<file path="src/rtl/pipeline_pkg.sv">
// Opcode constants, bubble encoding and fetch FSM states shared by the
// fetch-stage controller and the hazard detection unit.
package pipeline_pkg;

    localparam logic [5:0] OP_LW     = 6'b100011;
    localparam logic [5:0] OP_BEQ    = 6'b000100;
    localparam logic [5:0] OP_BNE    = 6'b000101;
    localparam logic [5:0] OP_BGTZ   = 6'b000111;
    localparam logic [5:0] OP_REGIMM = 6'b000001;

    localparam logic [31:0] NOP_INS_DEFAULT = 32'h0000_0000;

    typedef enum logic {
        RUN     = 1'b0,
        BR_WAIT = 1'b1
    } if_state_e;

    function automatic logic is_branch_op(input logic [5:0] op);
        return (op == OP_BEQ) || (op == OP_BNE) || (op == OP_BGTZ) || (op == OP_REGIMM);
    endfunction

    function automatic logic is_load_op(input logic [5:0] op);
        return op == OP_LW;
    endfunction

endpackage

</file>
<file path="src/rtl/if_id_reg.sv">
// IF/ID pipeline register (instruction, PC+4, valid). Reset wins over bubble
// injection, which wins over a normal load; with neither the contents hold.
module if_id_reg
    import pipeline_pkg::*;
#(
    parameter logic [31:0] NOP_INS = NOP_INS_DEFAULT
) (
    input  logic        clk,
    input  logic        rst,
    input  logic        load,
    input  logic        inject_nop,
    input  logic [31:0] ins_d,
    input  logic [31:0] pc4_d,
    output logic [31:0] ins,
    output logic [31:0] pc4,
    output logic        valid
);

    // A bubble keeps the old PC+4; only the instruction and valid change.
    always_ff @(posedge clk) begin
        if (rst) begin
            ins   <= NOP_INS;
            pc4   <= 32'h0000_0000;
            valid <= 1'b0;
        end else if (inject_nop) begin
            ins   <= NOP_INS;
            valid <= 1'b0;
        end else if (load) begin
            ins   <= ins_d;
            pc4   <= pc4_d;
            valid <= 1'b1;
        end
    end

endmodule

</file>
<file path="src/rtl/if_stage_ctrl.sv">
// Fetch-stage controller: PC register, IF/ID register, stall bubbles and the
// branch-resolution wait with a bounded timeout.
//
//   state   | meaning
//   --------+-----------------------------------------------------------
//   RUN     | normal fetch; stall holds PC and injects one NOP
//   BR_WAIT | branch in flight; NOP every cycle until resolve or timeout
module if_stage_ctrl
    import pipeline_pkg::*;
#(
    parameter logic [31:0] RESET_PC = 32'h0000_0000,
    parameter logic [31:0] NOP_INS  = NOP_INS_DEFAULT,
    parameter int unsigned MAX_WAIT = 4,
    parameter int unsigned CNT_W    = 16
) (
    input  logic             clk,
    input  logic             rst,
    input  logic [31:0]      imem_ins,
    input  logic             stall,
    input  logic             br_resolved,
    input  logic             br_taken,
    input  logic [31:0]      br_target,
    output logic [31:0]      pc,
    output logic [31:0]      if_id_ins,
    output logic [31:0]      if_id_pc4,
    output logic             if_id_valid,
    output logic [CNT_W-1:0] bubble_cnt,
    output logic             br_timeout
);

    // Wait timer counts down from MAX_WAIT-1; terminal count 0 is the last
    // cycle a resolution can still arrive.
    localparam logic [3:0] WAIT_TC_LOAD = 4'(MAX_WAIT - 1);

    if_state_e   state, state_nxt;
    logic [3:0]  wait_tmr, wait_tmr_nxt;
    logic [31:0] pc_nxt;
    logic [31:0] pc_plus4;
    logic        timeout_nxt;
    logic        load_if_id;
    logic        inject_nop;
    logic        bubble_inc;

    assign pc_plus4 = pc + 32'd4;

    always_comb begin
        state_nxt    = state;
        wait_tmr_nxt = wait_tmr;
        pc_nxt       = pc;
        timeout_nxt  = br_timeout;
        load_if_id   = 1'b0;
        inject_nop   = 1'b0;
        bubble_inc   = 1'b0;
        case (state)
            RUN: begin
                if (!stall) begin
                    pc_nxt     = pc_plus4;
                    load_if_id = 1'b1;
                end else begin
                    inject_nop = 1'b1;
                    bubble_inc = 1'b1;
                    if (is_branch_op(if_id_ins[31:26])) begin
                        state_nxt    = BR_WAIT;
                        wait_tmr_nxt = WAIT_TC_LOAD;
                    end
                end
            end
            BR_WAIT: begin
                inject_nop = 1'b1;
                bubble_inc = 1'b1;
                if (wait_tmr != 4'd0) begin
                    wait_tmr_nxt = wait_tmr - 4'd1;
                end
                // Resolution has priority over the timeout in the same cycle.
                if (br_resolved) begin
                    state_nxt = RUN;
                    if (br_taken) begin
                        pc_nxt = br_target & 32'hFFFF_FFFC;
                    end
                end else if (wait_tmr == 4'd0) begin
                    state_nxt   = RUN;
                    timeout_nxt = 1'b1;
                end
            end
            default: state_nxt = RUN;
        endcase
    end

    always_ff @(posedge clk) begin
        if (rst) begin
            state      <= RUN;
            wait_tmr   <= 4'd0;
            pc         <= RESET_PC;
            bubble_cnt <= '0;
            br_timeout <= 1'b0;
        end else begin
            state      <= state_nxt;
            wait_tmr   <= wait_tmr_nxt;
            pc         <= pc_nxt;
            br_timeout <= timeout_nxt;
            if (bubble_inc && (bubble_cnt != {CNT_W{1'b1}})) begin
                bubble_cnt <= bubble_cnt + CNT_W'(1);
            end
        end
    end

    if_id_reg #(
        .NOP_INS(NOP_INS)
    ) u_if_id_reg (
        .clk       (clk),
        .rst       (rst),
        .load      (load_if_id),
        .inject_nop(inject_nop),
        .ins_d     (imem_ins),
        .pc4_d     (pc_plus4),
        .ins       (if_id_ins),
        .pc4       (if_id_pc4),
        .valid     (if_id_valid)
    );

endmodule

</file>
<file path="config.mk">
export PLATFORM = asap7
export DESIGN_NAME = if_stage_ctrl
export DESIGN_NICKNAME = d
export VERILOG_FILES = /design/src/rtl/pipeline_pkg.sv /design/src/rtl/if_id_reg.sv /design/src/rtl/if_stage_ctrl.sv
export SDC_FILE = /design/constraint.sdc
export NUM_CORES = 1
export LEC_CHECK = 0
export ABC_AREA = 1
export BUFFER_PORTS_ARGS = -buffer_cell BUFx2_ASAP7_75t_R
export CAP_MARGIN = 25
export CORE_MARGIN = 2
export CORE_UTILIZATION = 54
export CORNER = BC
export DETAILED_ROUTE_END_ITERATION = 16
export PLACE_DENSITY = 0.9
export SLEW_MARGIN = 0
export SYNTH_ARGS = -nofsm -noshare
export SYNTH_HDL_FRONTEND = slang
export SYNTH_SLANG_ARGS = --single-unit
</file>
<file path="constraint.sdc">
# times in ps, capacitances in fF
create_clock -name clk -period 210 [get_ports clk]
set_input_delay 10.5 -clock clk [delete_from_list [all_inputs] [get_ports clk]]
set_output_delay 10.5 -clock clk [all_outputs]
set_load 0.5 [all_outputs]
</file>
==> summary.txt, run 1 <==
Status
  • Status: finished clean

Cells and area
  • Share of layout cells above drive strength 1: 49.4%
  • Antenna Diode Count: 0
  • Fillers: 663
  • Final net count: 1260
  • Layout area overhead: 41.6%

Pwr
  • Sw frac: 28.3%
  • P_int: 1.73 mW
  • Power, Total: 2.41 mW
  • P_leak: 79.3 nW
  • Comb power frac: 20.1%
  • Clock group share of total power: 41.6%
  • Register share of total power: 38.3%
  • Worst VDD drop: 6760 uV
  • PD cells: 18300 mW/mm^2
  • P_sw: 0.683 mW

Clocking
  • Worst-path clk slew: 11 ps
  • CTS Root Cell: BUFx4
  • Clk buf depth: 2
  • CTS H-tree depth: 4
  • CTS tree: done
  • Clock Latency Late Sink: 64 ps
  • CTS Sinks: 115
  • CTS Buf Count: 17

Synth
  • Yosys cell types: 29
  • Mapped Area: 92.9 um^2
  • Warnings, synthesis: 1
  • Cells after Synth: 764
  • Syn Area/Cell: 0.122 um^2
  • Register area share after synthesis: 36.1%
  • Seq cells post-synth: 115

Critical path
  • Crit-path max FO: 5
  • Crit Path Category: flop to flop
  • R2R Path Start: pc[4]$_SDFFE_PP0P_
  • Flop-to-flop setup slack: 4 ps
  • Worst R2R Path Depth: 8
  • CP most frequent cell: NAND2x1
  • CP Buf/Inv Count: 1
  • CP cell instances: NOR2x1, NAND2x2, NOR2x2, NAND2x1, XOR2x2, NAND2x1, AOI21x1, BUFx2
  • Crit-path leading delay family: simple AND/OR/NAND/NOR gates
  • Max stage delay on crit path: 41 ps
  • R2R Path End: pc[13]$_SDFFE_PP0P_
  • CP Data Arrival Time: 260 ps
  • Worst setup EP type: flop
  • Type of origin of the critical path: flop
  • CP max stage cell: DFFHQNx1
  • CP required: 264 ps

STA
  • Actual slew at the worst max-slew pin: 124 ps
  • Relative slew slack: 61.3%
  • Clk_skew: 5.85 ps
  • Final Hold Viols: 0
  • Minimum clock period: 206 ps
  • Final setup margin: 4.07 ps
  • Highest clock rate: 4860 MHz
  • Fin crit share: 98.1%
  • Max-slew violations: 0
  • RSZ-0062 raised after global routing: yes
  • Final setup viols: 0

Worst hold path
  • Worst Hold Class: input port to flop
  • Hold Path Depth: 6
  • WHS Endpoint: u_if_id_reg.pc4[29]$_SDFFE_PP0P_
  • Hold_sp: rst

Run
  • Max Cap Viol: 0

Die
  • Die Ht: 17.1 um
  • Die X: 17.1 um
  • CORE AREA: 165 um^2
  • Initial Utilization: 56.3%
  • I/O pin total: 183
  • Rows: 47
  • Die ar.: 293 um^2

Drt
  • Wire per inst: 2.12 um
  • Total wire length: 2.76 mm
  • Vias per cell: 6.48
  • Drt pass-1 iters: 4
  • Via count: 8411
  • DRT iter0 DRCs: 168
  • ANT nets after route: 0
  • DRC viols: 0

Global route
  • GRT Util Overall: 10.8%
  • First-pass GRT wire length: 4.09 mm
  • Largest net degree at the start of global routing: 47
  • Number of global-route vias before repair: 7811
  • GRT overflow: 0

Place
  • Placer Congestion: 0.584
  • Placed wire-length estimate: 1.71 mm
  • Number of port buffers: 176
  • Pre-CTS WS: 10.4 ps
-- synthesized netlist by cell type (all sizes together) --
cell type	n	area, um^2
INV	139	6.24
DFFHQN	115	33.5
NAND2	89	8.14
AOI21	79	9.21
NOR2	73	7.32
AO21	63	5.51
BUF	39	3.08
AND3	37	3.24
OA21	37	3.78
NAND3	21	3.50
OAI21	20	2.33
AND2	17	1.55
XOR2	17	2.73
AO31	5	1.17
NOR3	5	0.802
OR2	3	0.262
AND4	1	0.102
AOI211	1	0.175
OA211	1	0.117
OR3	1	0.0875
TIELO	1	0.0437
-- worst max-delay path by stage --
stage	start	to	slack, ps	cells after the start
2_1_floorplan	bubble_cnt[0]$_SDFFE_PP0P_	bubble_cnt[2]$_SDFFE_PP0P_	9	9
3_3_place_gp	state$_SDFF_PP0_	bubble_cnt[2]$_SDFFE_PP0P_	12	8
3_5_place_dp	pc[3]$_SDFFE_PP0P_	u_if_id_reg.pc4[22]$_SDFFE_PP0P_	10	8
4_1_cts	pc[3]$_SDFFE_PP0P_	pc[26]$_SDFFE_PP0P_	3	9
5_1_grt	pc[4]$_SDFFE_PP0P_	pc[12]$_SDFFE_PP0P_	-1	8
6_report	pc[4]$_SDFFE_PP0P_	pc[13]$_SDFFE_PP0P_	4	8
-- flip-flops by register name, indices dropped and copies added (netlist names) --
name and flops:
u_if_id_reg.valid 1, state 1, bubble_cnt 16, u_if_id_reg.pc4 30, u_if_id_reg.ins 32, pc 30
br_timeout 1, wait_tmr 4
-- placed cells by master (no fill, tap or decap), types with 2 or more instances in the layout --
cell | synthesis | layout
INVx1 | 130 | 129
BUFx4 | 0 | 2
BUFx6f | 2 | 7
OAI21x1 | 20 | 20
AND3x1 | 37 | 37
INVx2 | 7 | 8
TIELOx1 | 1 | 4
AO31x2 | 5 | 5
XOR2x2 | 17 | 17
AND2x2 | 16 | 16
INVx5 | 0 | 4
BUFx12 | 0 | 3
OA21x2 | 37 | 37
AO21x1 | 63 | 63
NOR2x2 | 16 | 16
BUFx10 | 0 | 16
NAND3x1 | 20 | 20
INVx6 | 0 | 4
DFFHQNx2 | 0 | 3
NOR2x1 | 57 | 57
NAND2x1 | 83 | 80
BUFx3 | 0 | 21
NOR3x1 | 5 | 5
OR2x2 | 3 | 3
BUFx2 | 35 | 414
AOI21x1 | 79 | 79
NAND2x2 | 6 | 9
DFFHQNx1 | 115 | 112
INVx3 | 2 | 6
-- logic make-up (layout without fill, tap and decap cells) --
logic type	Yosys count	count (layout)	share of synthesized area, %
and+or+nand+nor	247	247	26.9
AOI/OAI and AO/OA	206	206	24.0
buffers and inverters	178	615	10.0
DFF	115	115	36.1
xor gates and xnor gates	17	17	2.93
other	1	4	0.0471
-- final cells by class --
cell class              count  area [um^2]  area share, %
multi-input cells         470         50.2           38.1
flip-flops and latches    115         33.6           25.5
repair buffers            444         33.4           25.4
inverters                 139         6.25           4.75
clock buffers              20         4.07           3.09
well taps                  94         2.74           2.08
clock inverters            12         1.17          0.887
tie cells                   4        0.175          0.133
-- routing by layer --
| layer | global-route usage (%) | wire length (um) | up-vias |
|---|---|---|---|
| M1 | - | - | 3253 |
| M2 | 22.0 | 912 | 4397 |
| M3 | 22.7 | 1400 | 658 |
| M4 | 5.05 | 357 | 103 |
| M5 | 2.58 | 86 | 0 |
| M6 | 0 | 0 | 0 |
| M7 | 0 | 0 | - |
-- power groups by stage --
stage / registers [mW] / clock network (mW) / logic (mW)
5_1_grt: 0.927 / 1.04 / 0.505
2_1_floorplan: 0.944 / 0 / 0.257
3_5_place_dp: 0.946 / 0 / 0.371
3_3_place_gp: 0.945 / 0 / 0.368
4_1_cts: 0.923 / 0.997 / 0.460
6_report: 0.925 / 1.00 / 0.485
-- worst register-to-register path, stage delays in order (launching register included) --
cell      delay [ps]
DFFHQNx1          41
NOR2x1            19
NAND2x2           24
NOR2x2            25
NAND2x1           25
XOR2x2            32
NAND2x1            8
AOI21x1           11
BUFx2             14
-- per-stage QoR --
step	TNS (ps)	instance area, um^2	util, %	std cells	hold slack, ps
after CTS	0	129	78.1	1269	-7.08
after floorplan	0	93.0	-	767	10.5
after global routing	-1.79	132	79.7	1298	1.89
final	0	132	79.7	1298	5.25
after global placement	0	108	65.6	1025	22.5
after detailed placement	0	108	65.6	1025	22.6
-- timing repair --
| item | CTS | global route |
|---|---|---|
| hold buffers | 212 | 26 |
| setup buffers | 0 | 3 |
| endpoints found under the hold margin | 74 | 25 |
| endpoints found under the setup margin | 0 | 13 |
| resized for setup | 0 | 9 |
(Power assumes the default switching activity.)
==> inputs of run 2 (changes only) <==
- clock period: 210 -> 190 ps (I/O delays scaled with it)
==> summary.txt, run 2 (synthesis gave the netlist of run 1 again) <==
Global route
  • GRT overflow: 0 (unchanged)
  • Number of global-route vias before repair: 8005 (was 7811)
  • Largest net degree at the start of global routing: 45 (was 47)
  • First-pass GRT wire length: 4.36 mm (was 4.09 mm)
  • GRT Util Overall: 11.6% (was 10.8%)

Cells and area
  • Biggest register: u_if_id_reg.ins (unchanged)
  • Final net count: 1292 (was 1260)
  • Most frequent cells in the layout: 410 x BUFx2, 129 x INVx1, 110 x DFFHQNx1 (was 414 x BUFx2, 129 x INVx1, 112 x DFFHQNx1)
  • Antenna Diode Count: 0 (unchanged)
  • Layout area overhead: 46.9% (was 41.6%)
  • Regs by FF count: u_if_id_reg.ins x32, pc x30, u_if_id_reg.pc4 x30 (unchanged)
  • Largest register FFs: 32 (unchanged)
  • Commonest non-fill, non-tap cell in the layout: BUFx2 (unchanged)
  • Share of layout cells above drive strength 1: 51.0% (was 49.4%)

Critical path
  • Type of origin of the critical path: flop (unchanged)
  • CP most frequent cell: AOI21x1 (was NAND2x1)
  • CP cell instances: INVx2, NOR2x2, BUFx10, AOI21x1, BUFx6f, NAND2x1, AOI21x1 (was NOR2x1, NAND2x2, NOR2x2, NAND2x1, XOR2x2, NAND2x1, AOI21x1, BUFx2)
  • CP Depth: 7 (was 8)
  • Worst R2R Path Depth: 7 (was 8)
  • Crit-path leading delay family: buffers and inverters (was simple AND/OR/NAND/NOR gates)
  • Crit-path max FO: 38 (was 5)
  • Worst setup EP type: flop (unchanged)
  • CP Data Arrival Time: 239 ps (was 260 ps)
  • Crit Path Category: flop to flop (unchanged)
  • CP required: 238 ps (was 264 ps)
  • Max stage delay on crit path: 44 ps (was 41 ps)
  • CP Buf/Inv Count: 3 (was 1)
  • CP max stage cell: DFFHQNx1 (unchanged)

Drt
  • Max Used Layer: M5 (unchanged)
  • ANT nets after route: 0 (unchanged)
  • Wire per inst: 2.19 um (was 2.12 um)
  • DRC viols: 0 (unchanged)
  • M3 WL: 1.52 mm (was 1.40 mm)
  • Via count: 8581 (was 8411)
  • Vias per cell: 6.45 (was 6.48)
  • M2 Wirelength: 941 um (was 912 um)
  • DR WL M4: 332 um (was 357 um)
  • DRT iter0 DRCs: 99 (was 168)
  • Total wire length: 2.92 mm (was 2.76 mm)
  • Drt pass-1 iters: 4 (unchanged)

Place
  • Placed wire-length estimate: 1.76 mm (was 1.71 mm)
  • Placer Congestion: 0.573 (was 0.584)
  • Number of port buffers: 176 (unchanged)

STA
  • Fin Hold WS: 1.47 ps (was 5.25 ps)
  • Final setup viols: 2 (was 0)
  • Highest clock rate: 5240 MHz (was 4860 MHz)
  • Clk_skew: 4.13 ps (was 5.85 ps)
  • Minimum clock period: 191 ps (was 206 ps)
  • Actual slew at the worst max-slew pin: 119 ps (was 124 ps)
  • Relative slew slack: 62.8% (was 61.3%)
  • Final Hold Viols: 0 (unchanged)
  • RSZ-0062 raised after global routing: yes (unchanged)
  • Max-slew violations: 0 (unchanged)
  • Setup TNS: -1.40 ps (was 0 ps)
  • Final setup margin: -0.990 ps (was 4.07 ps)
  • Fin crit share: 101% (was 98.1%)

Clocking
  • Worst-path clk slew: 12 ps (was 11 ps)
  • CTS Root Cell: BUFx4 (unchanged)
  • CTS Sinks: 115 (unchanged)
  • CTS Buf Count: 17 (unchanged)
  • CTS tree: done (unchanged)
  • Clock Latency Late Sink: 62 ps (was 64 ps)
  • Clk buf depth: 2 (unchanged)
  • CTS H-tree depth: 4 (unchanged)

Die
  • Rows: 47 (unchanged)
  • CORE AREA: 165 um^2 (unchanged)
  • Die X: 17.1 um (unchanged)
  • Die ar.: 293 um^2 (unchanged)
  • Die Ht: 17.1 um (unchanged)
  • Initial Utilization: 56.3% (unchanged)
  • I/O pin total: 183 (unchanged)

Status
  • Failing checks: setup timing
  • Status: finished, violations left (was finished clean)

Run
  • Max Cap Viol: 0 (unchanged)

Pwr
  • P_leak: 85.5 nW (was 79.3 nW)
  • PD cells: 22000 mW/mm^2 (was 18300 mW/mm^2)
  • Worst VDD drop: 7820 uV (was 6760 uV)

Worst hold path
  • Worst Hold Class: input port to flop (unchanged)
  • Hold Path Depth: 6 (unchanged)
## run 2: worst paths after layout
| path | end | startpoint | slack, ps |
|---|---|---|---|
| worst max-delay path | bubble_cnt[3]$_SDFFE_PP0P_ | state$_SDFF_PP0_ | -1 |
| worst max register to register | bubble_cnt[3]$_SDFFE_PP0P_ | state$_SDFF_PP0_ | -1 |
| worst min register to register | wait_tmr[3]$_SDFFE_PP0P_ | wait_tmr[3]$_SDFFE_PP0P_ | 39 |
| worst min-delay path | pc[21]$_SDFFE_PP0P_ | br_target[21] | 1 |
## run 2: per-layer routing
metal  GRT usage (%)  up-vias
M1                 -     3316
M2              22.3     4477
M3              25.9      664
M4              4.58      124
M5              3.32        0
M6                 0        0
M7                 0        -
## run 2: where the power goes
group,switching [mW],internal [mW],total (mW)
Clock,0.464,0.958,1.42
Combinational,0.257,0.299,0.556
Sequential,0.0411,0.978,1.02
Total,0.762,2.24,3.00
## run 2: repair_timing
item,4_1_cts,5_1_grt
gates resized for setup,0,14
hold buffers,217,17
setup buffers,0,16
setup endpoints to repair,0,61
endpoints found under the hold margin,87,17
## run 2: stage by stage
step / power, mW / utilization (%) / instances / area [um^2] / worst slack [ps]
after floorplan: 1.33 / - / 767 / 93.1 / -6.87
after CTS: 2.96 / 80.7 / 1297 / 133 / 1.84
after global routing: 3.05 / 82.7 / 1330 / 136 / -3.48
after detailed placement: 1.47 / 66.9 / 1048 / 111 / 0.703
final: 3.00 / 82.7 / 1330 / 136 / -0.990
after global placement: 1.46 / 66.9 / 1048 / 111 / 3.96
## run 2: worst reg2reg max path: cells and delay by family (launching register included)
kind                   cells  stage delay [ps]
AND/OR/NAND/NOR            2               27
AO/OA/AOI/OAI              2               42
buffers and inverters      3               64
flip-flops                 1               44
## run 2: area by class of cell
type,count,area (um^2)
clock buffer,25,6.14
multi-input combinational,470,50.2
timing repair buffer,476,36.6
tie,4,0.175
tap,94,2.74
sequential,115,33.6
fill,618,28.6
clock inverter,7,0.744
inverter,139,6.28
==> inputs of run 3 (changes only) <==
- CORE_MARGIN: 2 -> unset
==> summary.txt, run 3 (synthesis gave the netlist of run 1 again) <==
Status
  • Status: finished, violations left (unchanged)
  • Failing checks: setup timing (unchanged)

Place
  • Number of port buffers: 176 (unchanged)
  • Placed Cells: 1052 (was 1048)
  • Placed wire-length estimate: 1.56 mm (was 1.76 mm)
  • Placer Congestion: 0.544 (was 0.573)

Drt
  • DRT iter0 DRCs: 206 (was 99)
  • Total wire length: 2.69 mm (was 2.92 mm)
  • Vias per cell: 6.42 (was 6.45)
  • M2 Wirelength: 845 um (was 941 um)
  • Via count: 8535 (was 8581)
  • Wire per inst: 2.02 um (was 2.19 um)
  • M3 WL: 1.45 mm (was 1.52 mm)
  • Max Used Layer: M5 (unchanged)
  • DRC viols: 0 (unchanged)
  • ANT nets after route: 0 (unchanged)
  • DR WL M4: 298 um (was 332 um)
  • Drt pass-1 iters: 4 (unchanged)

Clocking
  • Worst-path clk slew: 13 ps (was 12 ps)
  • CTS Sinks: 115 (unchanged)
  • CTS H-tree depth: 4 (unchanged)
  • CTS tree: done (unchanged)
  • CTS Root Cell: BUFx4 (unchanged)
  • Clk buf depth: 2 (unchanged)
  • CTS Buf Count: 17 (unchanged)
  • Clock Latency Late Sink: 62 ps (about the same)

STA
  • Max-slew violations: 0 (unchanged)
  • Minimum clock period: 196 ps (was 191 ps)
  • Final setup margin: -5.87 ps (was -0.990 ps)
  • Final Hold Viols: 0 (unchanged)
  • Highest clock rate: 5110 MHz (was 5240 MHz)
  • Relative slew slack: 65.1% (was 62.8%)
  • Fin crit share: 103% (was 101%)
  • Actual slew at the worst max-slew pin: 112 ps (was 119 ps)
  • Fin Hold WS: 1.11 ps (was 1.47 ps)
  • Final setup viols: 9 (was 2)
  • RSZ-0062 raised after global routing: yes (unchanged)
  • Setup TNS: -34.8 ps (was -1.40 ps)
  • Clk_skew: 4.31 ps (was 4.13 ps)

Cells and area
  • Biggest register: u_if_id_reg.ins (unchanged)
  • Post-layout util: 80.1% (was 82.7%)
  • Largest register FFs: 32 (unchanged)
  • Antenna Diode Count: 0 (unchanged)
  • Layout area overhead: 46.1% (was 46.9%)
  • Fin cells: 1329 (was 1330)
  • Commonest non-fill, non-tap cell in the layout: BUFx2 (unchanged)
  • Most frequent cells in the layout: 407 x BUFx2, 128 x INVx1, 107 x DFFHQNx1 (was 410 x BUFx2, 129 x INVx1, 110 x DFFHQNx1)
  • Final net count: 1289 (was 1292)
  • Regs by FF count: u_if_id_reg.ins x32, pc x30, u_if_id_reg.pc4 x30 (unchanged)
  • Share of layout cells above drive strength 1: 51.4% (was 51.0%)

Critical path
  • CP Data Arrival Time: 251 ps (was 239 ps)
  • Type of origin of the critical path: flop (unchanged)
  • CP Buf/Inv Count: 4 (was 3)
  • Crit Path Category: flop to flop (unchanged)
  • CP startpoint: state$_SDFF_PP0_ (unchanged)
  • CP cell instances: INVx2, NOR2x2, INVx3, BUFx10, OAI21x1, BUFx3, OAI21x1, NOR2x2 (was INVx2, NOR2x2, BUFx10, AOI21x1, BUFx6f, NAND2x1, AOI21x1)
  • Flop-to-flop setup slack: -6 ps (was -1 ps)
  • Worst R2R Path Depth: 8 (was 7)
  • Crit-path max FO: 34 (was 38)
  • Worst setup EP type: flop (unchanged)
  • CP endpoint: bubble_cnt[0]$_SDFFE_PP0P_ (was bubble_cnt[3]$_SDFFE_PP0P_)
  • CP required: 245 ps (was 238 ps)
  • CP Depth: 8 (was 7)
  • R2R Path End: bubble_cnt[0]$_SDFFE_PP0P_ (was bubble_cnt[3]$_SDFFE_PP0P_)
  • Max stage delay on crit path: 44 ps (about the same)
  • CP max stage cell: DFFHQNx1 (unchanged)
  • Crit-path leading delay family: buffers and inverters (unchanged)
  • R2R Path Start: state$_SDFF_PP0_ (unchanged)

Die
  • CORE AREA: 169 um^2 (was 165 um^2)
  • Initial Utilization: 54.9% (was 56.3%)
  • Die Ht: 15.1 um (was 17.1 um)
  • Die ar.: 228 um^2 (was 293 um^2)
  • Die X: 15.1 um (was 17.1 um)
  • Rows: 48 (was 47)
  • I/O pin total: 183 (unchanged)

Global route
  • Largest net degree at the start of global routing: 45 (unchanged)
  • Number of global-route vias before repair: 8197 (was 8005)
  • GRT overflow: 0 (unchanged)
  • First-pass GRT wire length: 4.06 mm (was 4.36 mm)
  • GRT Util Overall: 14.0% (was 11.6%)

Pwr
  • PD cells: 21100 mW/mm^2 (was 22000 mW/mm^2)
  • P_leak: 84.8 nW (was 85.5 nW)
  • Power, Total: 2.86 mW (was 3.00 mW)
  • Worst VDD drop: 7740 uV (was 7820 uV)

Run
  • Max Cap Viol: 0 (unchanged)

Worst hold path
  • Worst Hold Class: input port to flop (unchanged)
[run 3: changes by cell type in the layout (fill, tap and decap cells not counted), sizes merged]
cell / previous run / this run
INV: 146 / 148
BUF: 501 / 496
[run 3: cell type report]
type	instances	area, um^2
clock inverter	9	0.919
tap	96	2.80
clock buffer	23	5.26
sequential	115	33.7
tie	4	0.175
multi-input combinational	470	50.4
fill	635	33.7
timing repair buffer	473	36.2
inverter	139	6.28
[run 3: tightest hold or removal path, stage by stage]
cell and delay [ps]:
BUFx2 11, BUFx2 12, BUFx2 13, AOI21x1 7, BUFx2 13, AOI21x1 7
[run 3: per-stage QoR]
stage	worst slack [ps]	cell area [um^2]
floorplan	-6.87	93.1
finish	-5.87	136
CTS	3.83	133
detailed placement	-0.185	111
global placement	2.66	111
global route	-6.37	136
[run 3: layer usage]
layer / vias up / global-route usage (%)
M2: 4469 / 27.8
M4: 108 / 4.07
M1: 3310 / -
M6: 0 / 0
M3: 648 / 31.8
M5: 0 / 3.81
M7: - / 0
[run 3: worst min path at each step]
stage,from,endpoint,cells past startpoint
after floorplan,imem_ins[0],u_if_id_reg.ins[0]$_SDFFE_PP0P_,1
after global placement,imem_ins[25],u_if_id_reg.ins[25]$_SDFFE_PP0P_,2
after detailed placement,imem_ins[4],u_if_id_reg.ins[4]$_SDFFE_PP0P_,2
after CTS,br_target[26],pc[26]$_SDFFE_PP0P_,6
after global routing,br_target[12],pc[12]$_SDFFE_PP0P_,6
final,br_target[12],pc[12]$_SDFFE_PP0P_,6
[run 3: power breakdown]
part	total, mW	switching, mW	internal (mW)	leakage, nW
Clock	1.29	0.468	0.825	5.85
Sequential	1.02	0.0426	0.978	19.0
Combinational	0.547	0.252	0.295	59.9
Total	2.86	0.762	2.10	84.8
[run 3: timing repair]
item / 4_1_cts / 5_1_grt
hold buffers: 218 / 13
setup buffers: 0 / 14
gates resized for setup: 0 / 18
endpoints found under the setup margin: 0 / 46
hold endpoints to repair: 81 / 13
